File: src/rtl/multicycle_control.sv
// Main control FSM of the multicycle RISC-V core. It sequences the datapath
// through fetch, decode, execute, memory and write-back steps. It drives every
// datapath enable and mux select, and it stalls on the memory ready handshake.
module multicycle_control (
   input  logic       clk,
   input  logic       rst_n,
   input  logic [6:0] opcode,
   input  logic       zero,
   input  logic       mem_ready,
   output logic       pc_write,
   output logic       pc_write_cond,
   output logic       i_or_d,
   output logic       mem_read,
   output logic       mem_write,
   output logic       ir_write,
   output logic       mem_to_reg,
   output logic       reg_write,
   output logic [1:0] alu_src_a,
   output logic [1:0] alu_src_b,
   output logic [1:0] alu_op,
   output logic       pc_source,
   output logic       illegal_op,
   output logic       retire,
   output logic [3:0] state
);

   typedef enum logic [3:0] {
      FETCH      = 4'd0,
      DECODE     = 4'd1,
      MEM_ADDR   = 4'd2,
      MEM_READ   = 4'd3,
      MEM_WB     = 4'd4,
      MEM_WRITE  = 4'd5,
      EXECUTE    = 4'd6,
      R_COMPLETE = 4'd7,
      BRANCH     = 4'd8
   } state_t;

   localparam logic [6:0] OP_LW  = 7'b0000011;
   localparam logic [6:0] OP_SW  = 7'b0100011;
   localparam logic [6:0] OP_R   = 7'b0110011;
   localparam logic [6:0] OP_BEQ = 7'b1100011;

   state_t state_reg;
   state_t state_next;

   // The zero flag gates PC writes in the datapath only; the FSM never looks at it.
   logic unused_zero;
   assign unused_zero = zero;

   // State register: a synchronous reset returns the FSM to FETCH.
   always_ff @(posedge clk) begin
      if (!rst_n) state_reg <= FETCH;
      else        state_reg <= state_next;
   end

   // Next-state logic and control outputs. Outputs are decoded from the state,
   // plus mem_ready in the memory states, and they are all forced low during reset.
   always_comb begin
      state_next    = FETCH;
      pc_write      = 1'b0;
      pc_write_cond = 1'b0;
      i_or_d        = 1'b0;
      mem_read      = 1'b0;
      mem_write     = 1'b0;
      ir_write      = 1'b0;
      mem_to_reg    = 1'b0;
      reg_write     = 1'b0;
      alu_src_a     = 2'b00;
      alu_src_b     = 2'b00;
      alu_op        = 2'b00;
      pc_source     = 1'b0;
      illegal_op    = 1'b0;
      retire        = 1'b0;
      case (state_reg)
         FETCH: begin
            mem_read  = 1'b1;
            alu_src_b = 2'b01;
            ir_write  = mem_ready;
            pc_write  = mem_ready;
            state_next = mem_ready ? DECODE : FETCH;
         end
         DECODE: begin
            alu_src_a = 2'b10;
            alu_src_b = 2'b10;
            case (opcode)
               OP_LW, OP_SW: state_next = MEM_ADDR;
               OP_R:         state_next = EXECUTE;
               OP_BEQ:       state_next = BRANCH;
               default: begin
                  state_next = FETCH;
                  illegal_op = 1'b1;
               end
            endcase
         end
         MEM_ADDR: begin
            alu_src_a  = 2'b01;
            alu_src_b  = 2'b10;
            state_next = (opcode == OP_SW) ? MEM_WRITE : MEM_READ;
         end
         MEM_READ: begin
            mem_read   = 1'b1;
            i_or_d     = 1'b1;
            state_next = mem_ready ? MEM_WB : MEM_READ;
         end
         MEM_WB: begin
            reg_write  = 1'b1;
            mem_to_reg = 1'b1;
            retire     = 1'b1;
            state_next = FETCH;
         end
         MEM_WRITE: begin
            mem_write  = 1'b1;
            i_or_d     = 1'b1;
            retire     = mem_ready;
            state_next = mem_ready ? FETCH : MEM_WRITE;
         end
         EXECUTE: begin
            alu_src_a  = 2'b01;
            alu_src_b  = 2'b00;
            alu_op     = 2'b10;
            state_next = R_COMPLETE;
         end
         R_COMPLETE: begin
            reg_write  = 1'b1;
            retire     = 1'b1;
            state_next = FETCH;
         end
         BRANCH: begin
            alu_src_a     = 2'b01;
            alu_src_b     = 2'b00;
            alu_op        = 2'b01;
            pc_write_cond = 1'b1;
            pc_source     = 1'b1;
            retire        = 1'b1;
            state_next    = FETCH;
         end
         default: state_next = FETCH;
      endcase
      if (!rst_n) begin
         pc_write      = 1'b0;
         pc_write_cond = 1'b0;
         i_or_d        = 1'b0;
         mem_read      = 1'b0;
         mem_write     = 1'b0;
         ir_write      = 1'b0;
         mem_to_reg    = 1'b0;
         reg_write     = 1'b0;
         alu_src_a     = 2'b00;
         alu_src_b     = 2'b00;
         alu_op        = 2'b00;
         pc_source     = 1'b0;
         illegal_op    = 1'b0;
         retire        = 1'b0;
      end
   end

   assign state = state_reg;

endmodule

File: config.mk
export PLATFORM = ihp-sg13g2
export DESIGN_NAME = multicycle_control
export DESIGN_NICKNAME = d
export VERILOG_FILES = /design/src/rtl/multicycle_control.sv
export SDC_FILE = /design/constraint.sdc
export NUM_CORES = 1
export LEC_CHECK = 0
export ABC_AREA = 1
export BUFFER_PORTS_ARGS = -buffer_cell sg13g2_buf_2
export CAP_MARGIN = 25
export CORE_AREA = 17 17 80 83
export CTS_BUF_LIST = sg13g2_buf_4
export CTS_CLUSTER_SIZE = 8
export DETAILED_ROUTE_END_ITERATION = 10
export DIE_AREA = 0 0 97 100
export PLACE_DENSITY = 0.52
export SLEW_MARGIN = 20
export SYNTH_ARGS = -nofsm -noshare
export SYNTH_HDL_FRONTEND = slang
export SYNTH_SLANG_ARGS = --single-unit
File: constraint.sdc
create_clock -name clk -period 0.9 [get_ports clk]
set_input_delay 0.18 -clock clk [delete_from_list [all_inputs] [get_ports clk]]
set_output_delay 0.18 -clock clk [all_outputs]
set_load 0.01 [all_outputs]
==> metrics.txt, run 1 <==
outcome=finished, violations left; violated checks=negative setup slack; detailed placement HPWL=around 2.0 mm; TritonCTS clock tree=built; Worst EP required=between 0.7 and 0.8 ns; largest net degree at the start of global routing=6; DRT iter0 DRCs=38; Slew HR=95.0%; Syn Area/Cell=9.95 um^2; Post-Place Cells=around 150; Final Hold Vio Count=0; Final WS setup=-0.147 ns; routed len/inst=16.2 um; Startpoint Class=register; DR DRC count=0; Starting Density=22.9%; Root Driver=buf_4; PD cells=316 nW/um^2; Cell Area, Synth=865 um^2; Slew @ Worst Pin=0.124 ns; clock skew=0.000534 ns; Setup Viol. Count Final=20; gpl congestion=around 0.47; Hold/Removal Path Class=in2reg; Total GRT Usage=slightly above 4%; Synth Warn #=1; Worst Setup End Kind=primary output; IO Pins=32; Vias/cell=4.14; initial antenna violation count=0; count of cell types in the netlist=18; die extent in y=100 um; fmax=between 900 and 1000 MHz; Slew Viols, Final=0; H-tree levels=1; insertion delay to the later sink of the worst-skew pair=0.16 ns; Vias=692; RSZ-0062 raised after global routing=yes; share of layout cells above drive strength 1=between 40% and 50%; Nets=180; CTS Buf Count=3; Finished Core Util=~45%; sequential cell area fraction in the yosys report=22.6%; WHS=0.281 ns; setup_tns=-1.99 ns; clk buf depth=2; first-pass GRT wire length=4.21 mm; # hold bufs at CTS=0; Largest register FFs=4; vias in the first global route=681; pins over their fanout limit=0; Area Growth Syn to Fin=96.0%; fin crit period=1.05 ns; Worst IR Drop VDD=3.16 mV; post-route antenna net violation count=0; # port buffers=30; max cap viols=0; Num Clock Sinks=4; final WL=2.71 mm; reg2reg setup slack=-0.07 ns; drt pass-1 iters=4; Cells after Synth=87; grt ovf=0; CORE AREA=3770 um^2; cell area after layout=1700 um^2; placed inst area=1360 um^2; Leak=136 nW; TAP cells=0; Die X=roughly 97 um; # rows=16; Worst EP arrival=around 0.87 ns; final std cells w/o fill=167; Worst-path clk slew=0.03 ns; #FFs+latches synth=4; worst setup path category=reg2out; Die ar.=9700 um^2; Antenna diodes=0; Tcrit/Tclk final=116%; CP max FO=3
## cells in the mapped netlist, drive strengths merged
| master | instances | share of area, % |
|---|---|---|
| nor2b | 5 | 5.2 |
| nor3 | 2 | 2.9 |
| a21oi | 2 | 2.1 |
| nor2 | 16 | 15 |
| inv | 18 | 14 |
| tiehi | 1 | 0.84 |
| nand2b | 2 | 2.1 |
| nand3 | 6 | 6.3 |
| and2 | 2 | 2.1 |
| buf | 3 | 2.5 |
| nand2 | 21 | 19 |
| dfrbpq | 4 | 23 |
| o21ai | 5 | 5.2 |
## critical path, cell delays in order (launching register included)
cell	delay (ns)
dfrbpq_2	0.20
inv_4	0.03
nor2_2	0.07
and2_1	0.10
and2_1	0.10
inv_2	0.04
o21ai_1	0.08
buf_2	0.10
## logic make-up after synthesis
kind of cell	Yosys count	share of synthesized area (%)
and+or+nand+nor	54	53.0
buffers and inverters	21	16.1
AOI/OAI and AO/OA	7	7.34
DFF	4	22.6
other	1	0.839
## per-layer routing
| layer | part of all wire, % | track usage [%] | wire [um] | up-vias |
|---|---|---|---|---|
| Metal5 | 0 | 0 | 0 | - |
| Metal4 | 0.96 | 0 | 26 | 0 |
| Metal3 | 40 | 5.96 | 1070 | 6 |
| Metal2 | 59 | 11.3 | 1610 | 268 |
| Metal1 | - | - | - | 418 |
## placed cells by master (no fill, tap or decap), types with 2 or more instances in the layout
cell type and n:
nor2_1 5, dfrbpq_2 4, nor3_2 2, buf_8 5, nor2_2 11, nand2_1 9
buf_2 33, and2_1 2, nand2_2 12, buf_4 3, nand2b_1 2, nor2b_1 4
inv_1 9, tiehi 4, a21oi_1 2, inv_4 5, inv_2 4, buf_1 39
o21ai_1 5, nand3_1 6
## stage by stage
step | setup WS (ns) | power (W)
floorplan | 0.00269 | 0.000289
global placement | -0.0257 | 0.000336
detailed placement | -0.0305 | 0.000337
CTS | -0.145 | 0.000520
global route | -0.239 | 0.000566
finish | -0.147 | 0.000536
## where the power goes
| group | switching (W) | internal [W] | total, W |
|---|---|---|---|
| Combinational | 0.0000575 | 0.0000554 | 0.000113 |
| Clock | 0.0000549 | 0.000121 | 0.000176 |
| Sequential | 0.00000184 | 0.000245 | 0.000247 |
| Total | 0.000114 | 0.000422 | 0.000536 |
## worst paths after layout
kind	startpoint	end	cells past startpoint
hold / removal	opcode[5]	state[3]	4
setup / recovery	state[0]	retire	7
setup reg to reg	state[0]	state[1]	10
hold reg to reg	state[0]	state[0]	4
## layout make-up
type	count	area, um^2
fill	271	2080
timing repair buffer	77	700
multi-input combinational	61	588
sequential	4	203
inverter	18	132
clock buffer	3	43.5
tie	4	29.0
## timing repair
item	CTS	global route
gates resized for setup	20	18
hold endpoints to repair	0	0
endpoints found under the setup margin	17	20
setup buffers	14	10
pin swaps	8	8
(Power assumes the default switching activity.)
==> run 2: changes to the inputs <==
- ABC_AREA: 1 -> 0
- PLACE_DENSITY: 0.52 -> 0.54
==> metrics.txt, run 2 <==
Slew @ Worst Pin=0.148 ns (+0.0240 ns); Hold Path End=state[3]; fmax=969 MHz (+1.5%); # hold bufs at CTS=0 (unchanged); H-tree levels=1 (unchanged); Vias=705 (+1.9%); final WL=2.82 mm (+3.9%); most frequent cell after synthesis=nor2_1; total design power=0.000554 W (+3.2%); simple-gate share of the synthesized area=44.3% (-8.7 points); Reg-to-Reg End=state[0]; # rows=16 (unchanged); Total GRT Usage=4.12% (unchanged); # fillers=249 (-8.1%); Reg2Reg Depth=6 (-4); insertion delay to the later sink of the worst-skew pair=0.16 ns (about the same); compound-cell area share of the yosys netlist=15.5% (+8.1 points); reg2reg setup slack=0.01 ns (+0.08 ns); TritonCTS clock tree=built; worst setup path category=reg2out; predominant post-synthesis flop cell=dfrbpq_1; vias in the first global route=734 (+7.8%); die extent in y=100 um (unchanged); Slew Viols, Final=0 (unchanged); multi-input logic area=700 um^2 (+19%); GRT Metal3 Usage=5.96% (unchanged); largest net degree at the start of global routing=9 (+3); Worst-path clk slew=0.03 ns (about the same); Cells after Synth=79 (-9.2%); DRT iter0 DRCs=62 (+63%); routed len/inst=20.6 um (+27%); RSZ-0062 raised after global routing=yes; fin crit period=1.03 ns (-0.0155 ns); Starting Density=24.9% (+1.9 points); detailed placement HPWL=2.16 mm (+5.4%); XOR/XNOR Fraction of Synth Area=1.55% (+1.5 points); top cell type by total area after synthesis=dfrbpq_1; commonest non-fill, non-tap cell in the layout=buf_2; Worst Setup End Kind=primary output; Worst EP arrival=0.85 ns (-0.02 ns); Syn Area/Cell=11.9 um^2 (+19%); Area Growth Syn to Fin=72.9%; Tcrit/Tclk final=115% (-1.7 points); gpl congestion=0.519 (+9.6%); GRT Metal4 Usage=0% (unchanged); clock skew=0.00221 ns (+0.00168 ns); CP max FO=4 (+1); main combinational cell family by area after synthesis=simple AND/OR/NAND/NOR gates; first-pass GRT wire length=4.26 mm (+1.0%); share of layout cells above drive strength 1=48.9% (+1.0 points); Startpoint Class=register; sequential cell area fraction in the yosys report=20.9% (-1.7 points); Root Driver=buf_4; max cap viols=0 (unchanged); Die X=97 um (unchanged); Synth top area share=20.9% (-1.7 points); violated checks=negative setup slack; DR DRC count=0 (unchanged); most frequent cells in the layout=buf_2, buf_1, nor2_1, buf_8; Num Clock Sinks=4 (unchanged); IO Pins=32 (unchanged); Nets=149 (-17%); Hold Path Cell Cnt=2 (-2); Final WS setup=-0.132 ns (+0.0155 ns); GRT busiest layer=Metal2; Largest register FFs=4 (unchanged); Final Hold Vio Count=0 (unchanged); setup_tns=-1.74 ns (+0.245 ns); PD cells=341 nW/um^2 (+7.9%); mux cell area share after synthesis=3.87% (+3.9 points); Hold/Removal Path Class=in2reg; top cells by area, synth=dfrbpq_1, nor2b_1, nor2_1; Slew HR=94.1% (-0.96 points); CORE AREA=3770 um^2 (unchanged); clk buf depth=2 (unchanged); HP Start=opcode[6]; Die ar.=9700 um^2 (unchanged); Antenna diodes=0 (unchanged); Cell Area, Synth=938 um^2 (+8.4%); initial antenna violation count=0 (unchanged); Worst IR Drop VDD=1.57 mV (-50%); grt ovf=0 (unchanged); reg2reg start=state[1]; #FFs+latches synth=4 (unchanged); post-route antenna net violation count=0 (unchanged); TAP cells=0 (unchanged); sequential cell area=201 um^2 (-0.89%); CTS Buf Count=3 (unchanged); most instantiated cells after synthesis=nor2_1, nor2b_1, nor3_1; Synth Warn #=1 (unchanged); Setup Viol. Count Final=17 (-15%); # port buffers=30 (unchanged); count of cell types in the netlist=26 (+8); drt pass-1 iters=4 (unchanged); Leak=145 nW (+7.0%); Worst EP required=0.72 ns (about the same); Vias/cell=5.15 (+24%); outcome=finished, violations left; pins over their fanout limit=0 (unchanged); global routing usage on Metal2=11.3% (unchanged)
==> run 2: changes by cell type after synthesis, moves of 4 or more <==
cell     change
inv_1        -9
nand2_2      -4
nor3_1       +6
nand2_1     -15
nor2b_1      +4
nand3_1      -5
nor2_2       -4
==> run 2: timing repair <==
| action | in CTS | in global routing |
|---|---|---|
| pin swaps | 5 | 7 |
| setup buffers | 5 | 3 |
| resized for setup | 12 | 17 |
| setup endpoints to repair | 19 | 20 |
==> run 2: metrics by stage <==
stage                     std cells  instance area, um^2  worst slack (ns)  utilization (%)  hold WS [ns]
after floorplan                  82                  976           -0.0763                -         0.274
after global placement          125                 1340           -0.0163             35.4         0.358
after detailed placement        125                 1340          -0.00809             35.4         0.361
after CTS                       134                 1480            -0.135             39.3         0.200
after global routing            137                 1620            -0.231             43.0         0.207
final                           137                 1620            -0.132             43.0         0.211
==> run 2: worst max path at each step <==
| stage | from | to | cells after the start |
|---|---|---|---|
| global placement | state[1] | pc_source | 4 |
| finish | state[3] | alu_src_a[0] | 6 |
| global route | state[3] | alu_src_a[0] | 6 |
| CTS | state[3] | pc_write | 4 |
| floorplan | state[3] | pc_write | 4 |
| detailed placement | state[1] | pc_source | 4 |
==> run 2: logic make-up after synthesis <==
kind of cell              after synthesis
and+or+nand+nor                        45
AOI/OAI and AO/OA                      15
buffers and inverters                  11
DFF                                     4
muxes                                   2
xor gates and xnor gates                1
other                                   1
==> run 2: power by group <==
| part | total [W] | internal, W | switching, W |
|---|---|---|---|
| Combinational | 0.000122 | 0.0000647 | 0.0000576 |
| Clock | 0.000182 | 0.000124 | 0.0000572 |
| Sequential | 0.000249 | 0.000245 | 0.00000400 |
| Total | 0.000554 | 0.000435 | 0.000119 |
==> run 2: cell type report <==
class	instances	area share (%)
Inverter	4	1.34
Tie cell	4	1.79
Clock buffer	3	2.68
Sequential cell	4	12.4
Timing Repair Buffer	58	38.3
Multi-Input combinational cell	63	43.2
Clock inverter	1	0.336
==> run 2: worst max-delay path, stage by stage, from the launching register on <==
cell      delay, ns
dfrbpq_2       0.20
buf_1          0.07
nand2b_1       0.08
nor2_1         0.09
nor2_1         0.07
nor3_2         0.07
buf_2          0.10
==> run 2: metal layers <==
layer | wire length (um) | up-vias
Metal1 | - | 380
Metal2 | 1680 | 316
Metal3 | 1080 | 9
Metal4 | 57 | 0
Metal5 | 0 | -
==> run 3: changes to the inputs <==
- BUFFER_PORTS_ARGS: -buffer_cell sg13g2_buf_2 -> not set
- DONT_BUFFER_PORTS: not set -> 1
- PLACE_DENSITY: 0.54 -> 0.44
==> metrics.txt, run 3 (same netlist as run 2, synthesis figures left out) <==
outcome=finished, violations left; violated checks=negative setup slack; RSZ-0062 raised after global routing=yes; Num Clock Sinks=4 (unchanged); Area Growth Syn to Fin=43.3%; Largest register FFs=4 (unchanged); insertion delay to the later sink of the worst-skew pair=0.15 ns (about the same); Leak=155 nW (+6.7%); drt pass-1 iters=4 (unchanged); Slew @ Worst Pin=0.145 ns (-0.00361 ns); Die X=97 um (unchanged); routed len/inst=21.3 um (+3.6%); Finished Core Util=35.6% (-7.4 points); Vias=626 (-11%); fmax=1020 MHz (+5.4%); Worst-path clk slew=0.03 ns (about the same); commonest non-fill, non-tap cell in the layout=buf_1; GRT Metal4 Usage=0.0533% (+0.053 points); Worst IR Drop VDD=3.02 mV (+93%); Final Hold Vio Count=0 (unchanged); post-route antenna net violation count=0 (unchanged); detailed placement HPWL=1.97 mm (-8.7%); Starting Density=24.9% (unchanged); # port buffers=0 (-100%); GRT busiest layer=Metal2; TritonCTS clock tree=built; global routing usage on Metal2=9.91% (-1.4 points); gpl congestion=0.514 (-0.94%); largest net degree at the start of global routing=9 (unchanged); Startpoint Class=register; Root Driver=buf_4; DR DRC count=0 (unchanged); PD cells=379 nW/um^2 (+11%); Worst EP required=0.72 ns (about the same); Hold/Removal Path Class=in2reg; Reg2Reg Depth=6 (unchanged); Setup Viol. Count Final=19 (+2); Slew Viols, Final=0 (unchanged); wl on Metal2=1.35 mm (-20%); fin crit period=0.979 ns (-0.0529 ns); Nets=126 (-15%); Worst EP arrival=0.80 ns (-0.05 ns); # fillers=274 (+10%); # hold bufs at CTS=0 (unchanged); cell area after layout=1340 um^2 (-17%); Hold Path Cell Cnt=1 (-1); Tcrit/Tclk final=109% (-5.9 points); CP max FO=4 (unchanged); share of layout cells above drive strength 1=38.6% (-10 points); Die ar.=9700 um^2 (unchanged); max cap viols=0 (unchanged); first-pass GRT wire length=3.84 mm (-9.8%); TAP cells=0 (unchanged); H-tree levels=1 (unchanged); # rows=16 (unchanged); worst setup path category=reg2out; CORE AREA=3770 um^2 (unchanged); routed wl Metal4=1 um (-98%); Slew HR=94.2% (+0.14 points); Antenna diodes=0 (unchanged); IO Pins=32 (unchanged); DRT iter0 DRCs=30 (-52%); GRT Metal3 Usage=5.47% (-0.49 points); Vias/cell=5.49 (+6.7%); most frequent cells in the layout=buf_1, buf_2, nor2b_1, nor3_2, nor2_1; clk buf depth=2 (unchanged); clock skew=0.00297 ns (+0.000756 ns); placed inst area=1070 um^2 (-20%); post-place setup slack=-0.0315 ns (-0.0234 ns); Metal3 WL=1.08 mm (+0.19%); die extent in y=100 um (unchanged); Total GRT Usage=3.69% (-0.43 points); pins over their fanout limit=0 (unchanged); Worst Setup End Kind=primary output; initial antenna violation count=0 (unchanged); CTS Buf Count=3 (unchanged); final WL=2.43 mm (-14%); Final WS setup=-0.0790 ns (+0.0529 ns); grt ovf=0 (unchanged); vias in the first global route=638 (-13%)
run 3: changes by cell type in the layout (fill, tap and decap cells not counted), sizes merged:
cell / previous run / this run
buf: 61 / 38
run 3: power by group:
part / switching [W] / internal (W)
clock: 0.0000502 / 0.000124
combinational: 0.0000449 / 0.0000412
sequential: 0.00000317 / 0.000246
run 3: path summary, 6_finish.rpt:
kind	startpoint	end	slack, ns
worst max-delay path	state[3]	illegal_op	-0.08
worst min-delay path	opcode[6]	state[3]	0.13
worst max register to register	state[3]	state[1]	-0.02
worst min register to register	state[0]	state[2]	0.51
run 3: what timing repair did:
item | 4_1_cts | 5_1_grt
setup endpoints to repair | 18 | 19
pin swaps | 7 | 5
setup buffers | 8 | 4
resized for setup | 21 | 12
run 3: area by class of cell:
| type | count | area (um^2) | area share, % |
|---|---|---|---|
| Multi-Input combinational cell | 63 | 708 | 52.6 |
| Timing Repair Buffer | 35 | 334 | 24.8 |
| Sequential cell | 4 | 203 | 15.1 |
| Clock buffer | 3 | 43.5 | 3.24 |
| Tie cell | 4 | 29.0 | 2.16 |
| Inverter | 4 | 21.8 | 1.62 |
| Clock inverter | 1 | 5.44 | 0.405 |
run 3: metal layers:
metal | part of all wire (%) | vias to the layer above
Metal5 | 0 | -
Metal4 | 0.041 | 0
Metal3 | 44 | 2
Metal2 | 55 | 291
Metal1 | - | 333
run 3: critical path, stage by stage (launching register included):
cell	delay (ns)
dfrbpq_2	0.19
nand2b_2	0.16
nor3_2	0.15
inv_1	0.06
a21oi_2	0.09
run 3: per-stage QoR:
stage                     TNS [ns]  hold slack, ns  power [W]  cells
final                        -1.06           0.128   0.000510    114
after global placement           0           0.281   0.000316    100
after global routing         -2.28           0.122   0.000538    114
after floorplan            -0.0763           0.274   0.000302     82
after CTS                    -1.39           0.124   0.000513    112
after detailed placement   -0.0358           0.281   0.000316    100
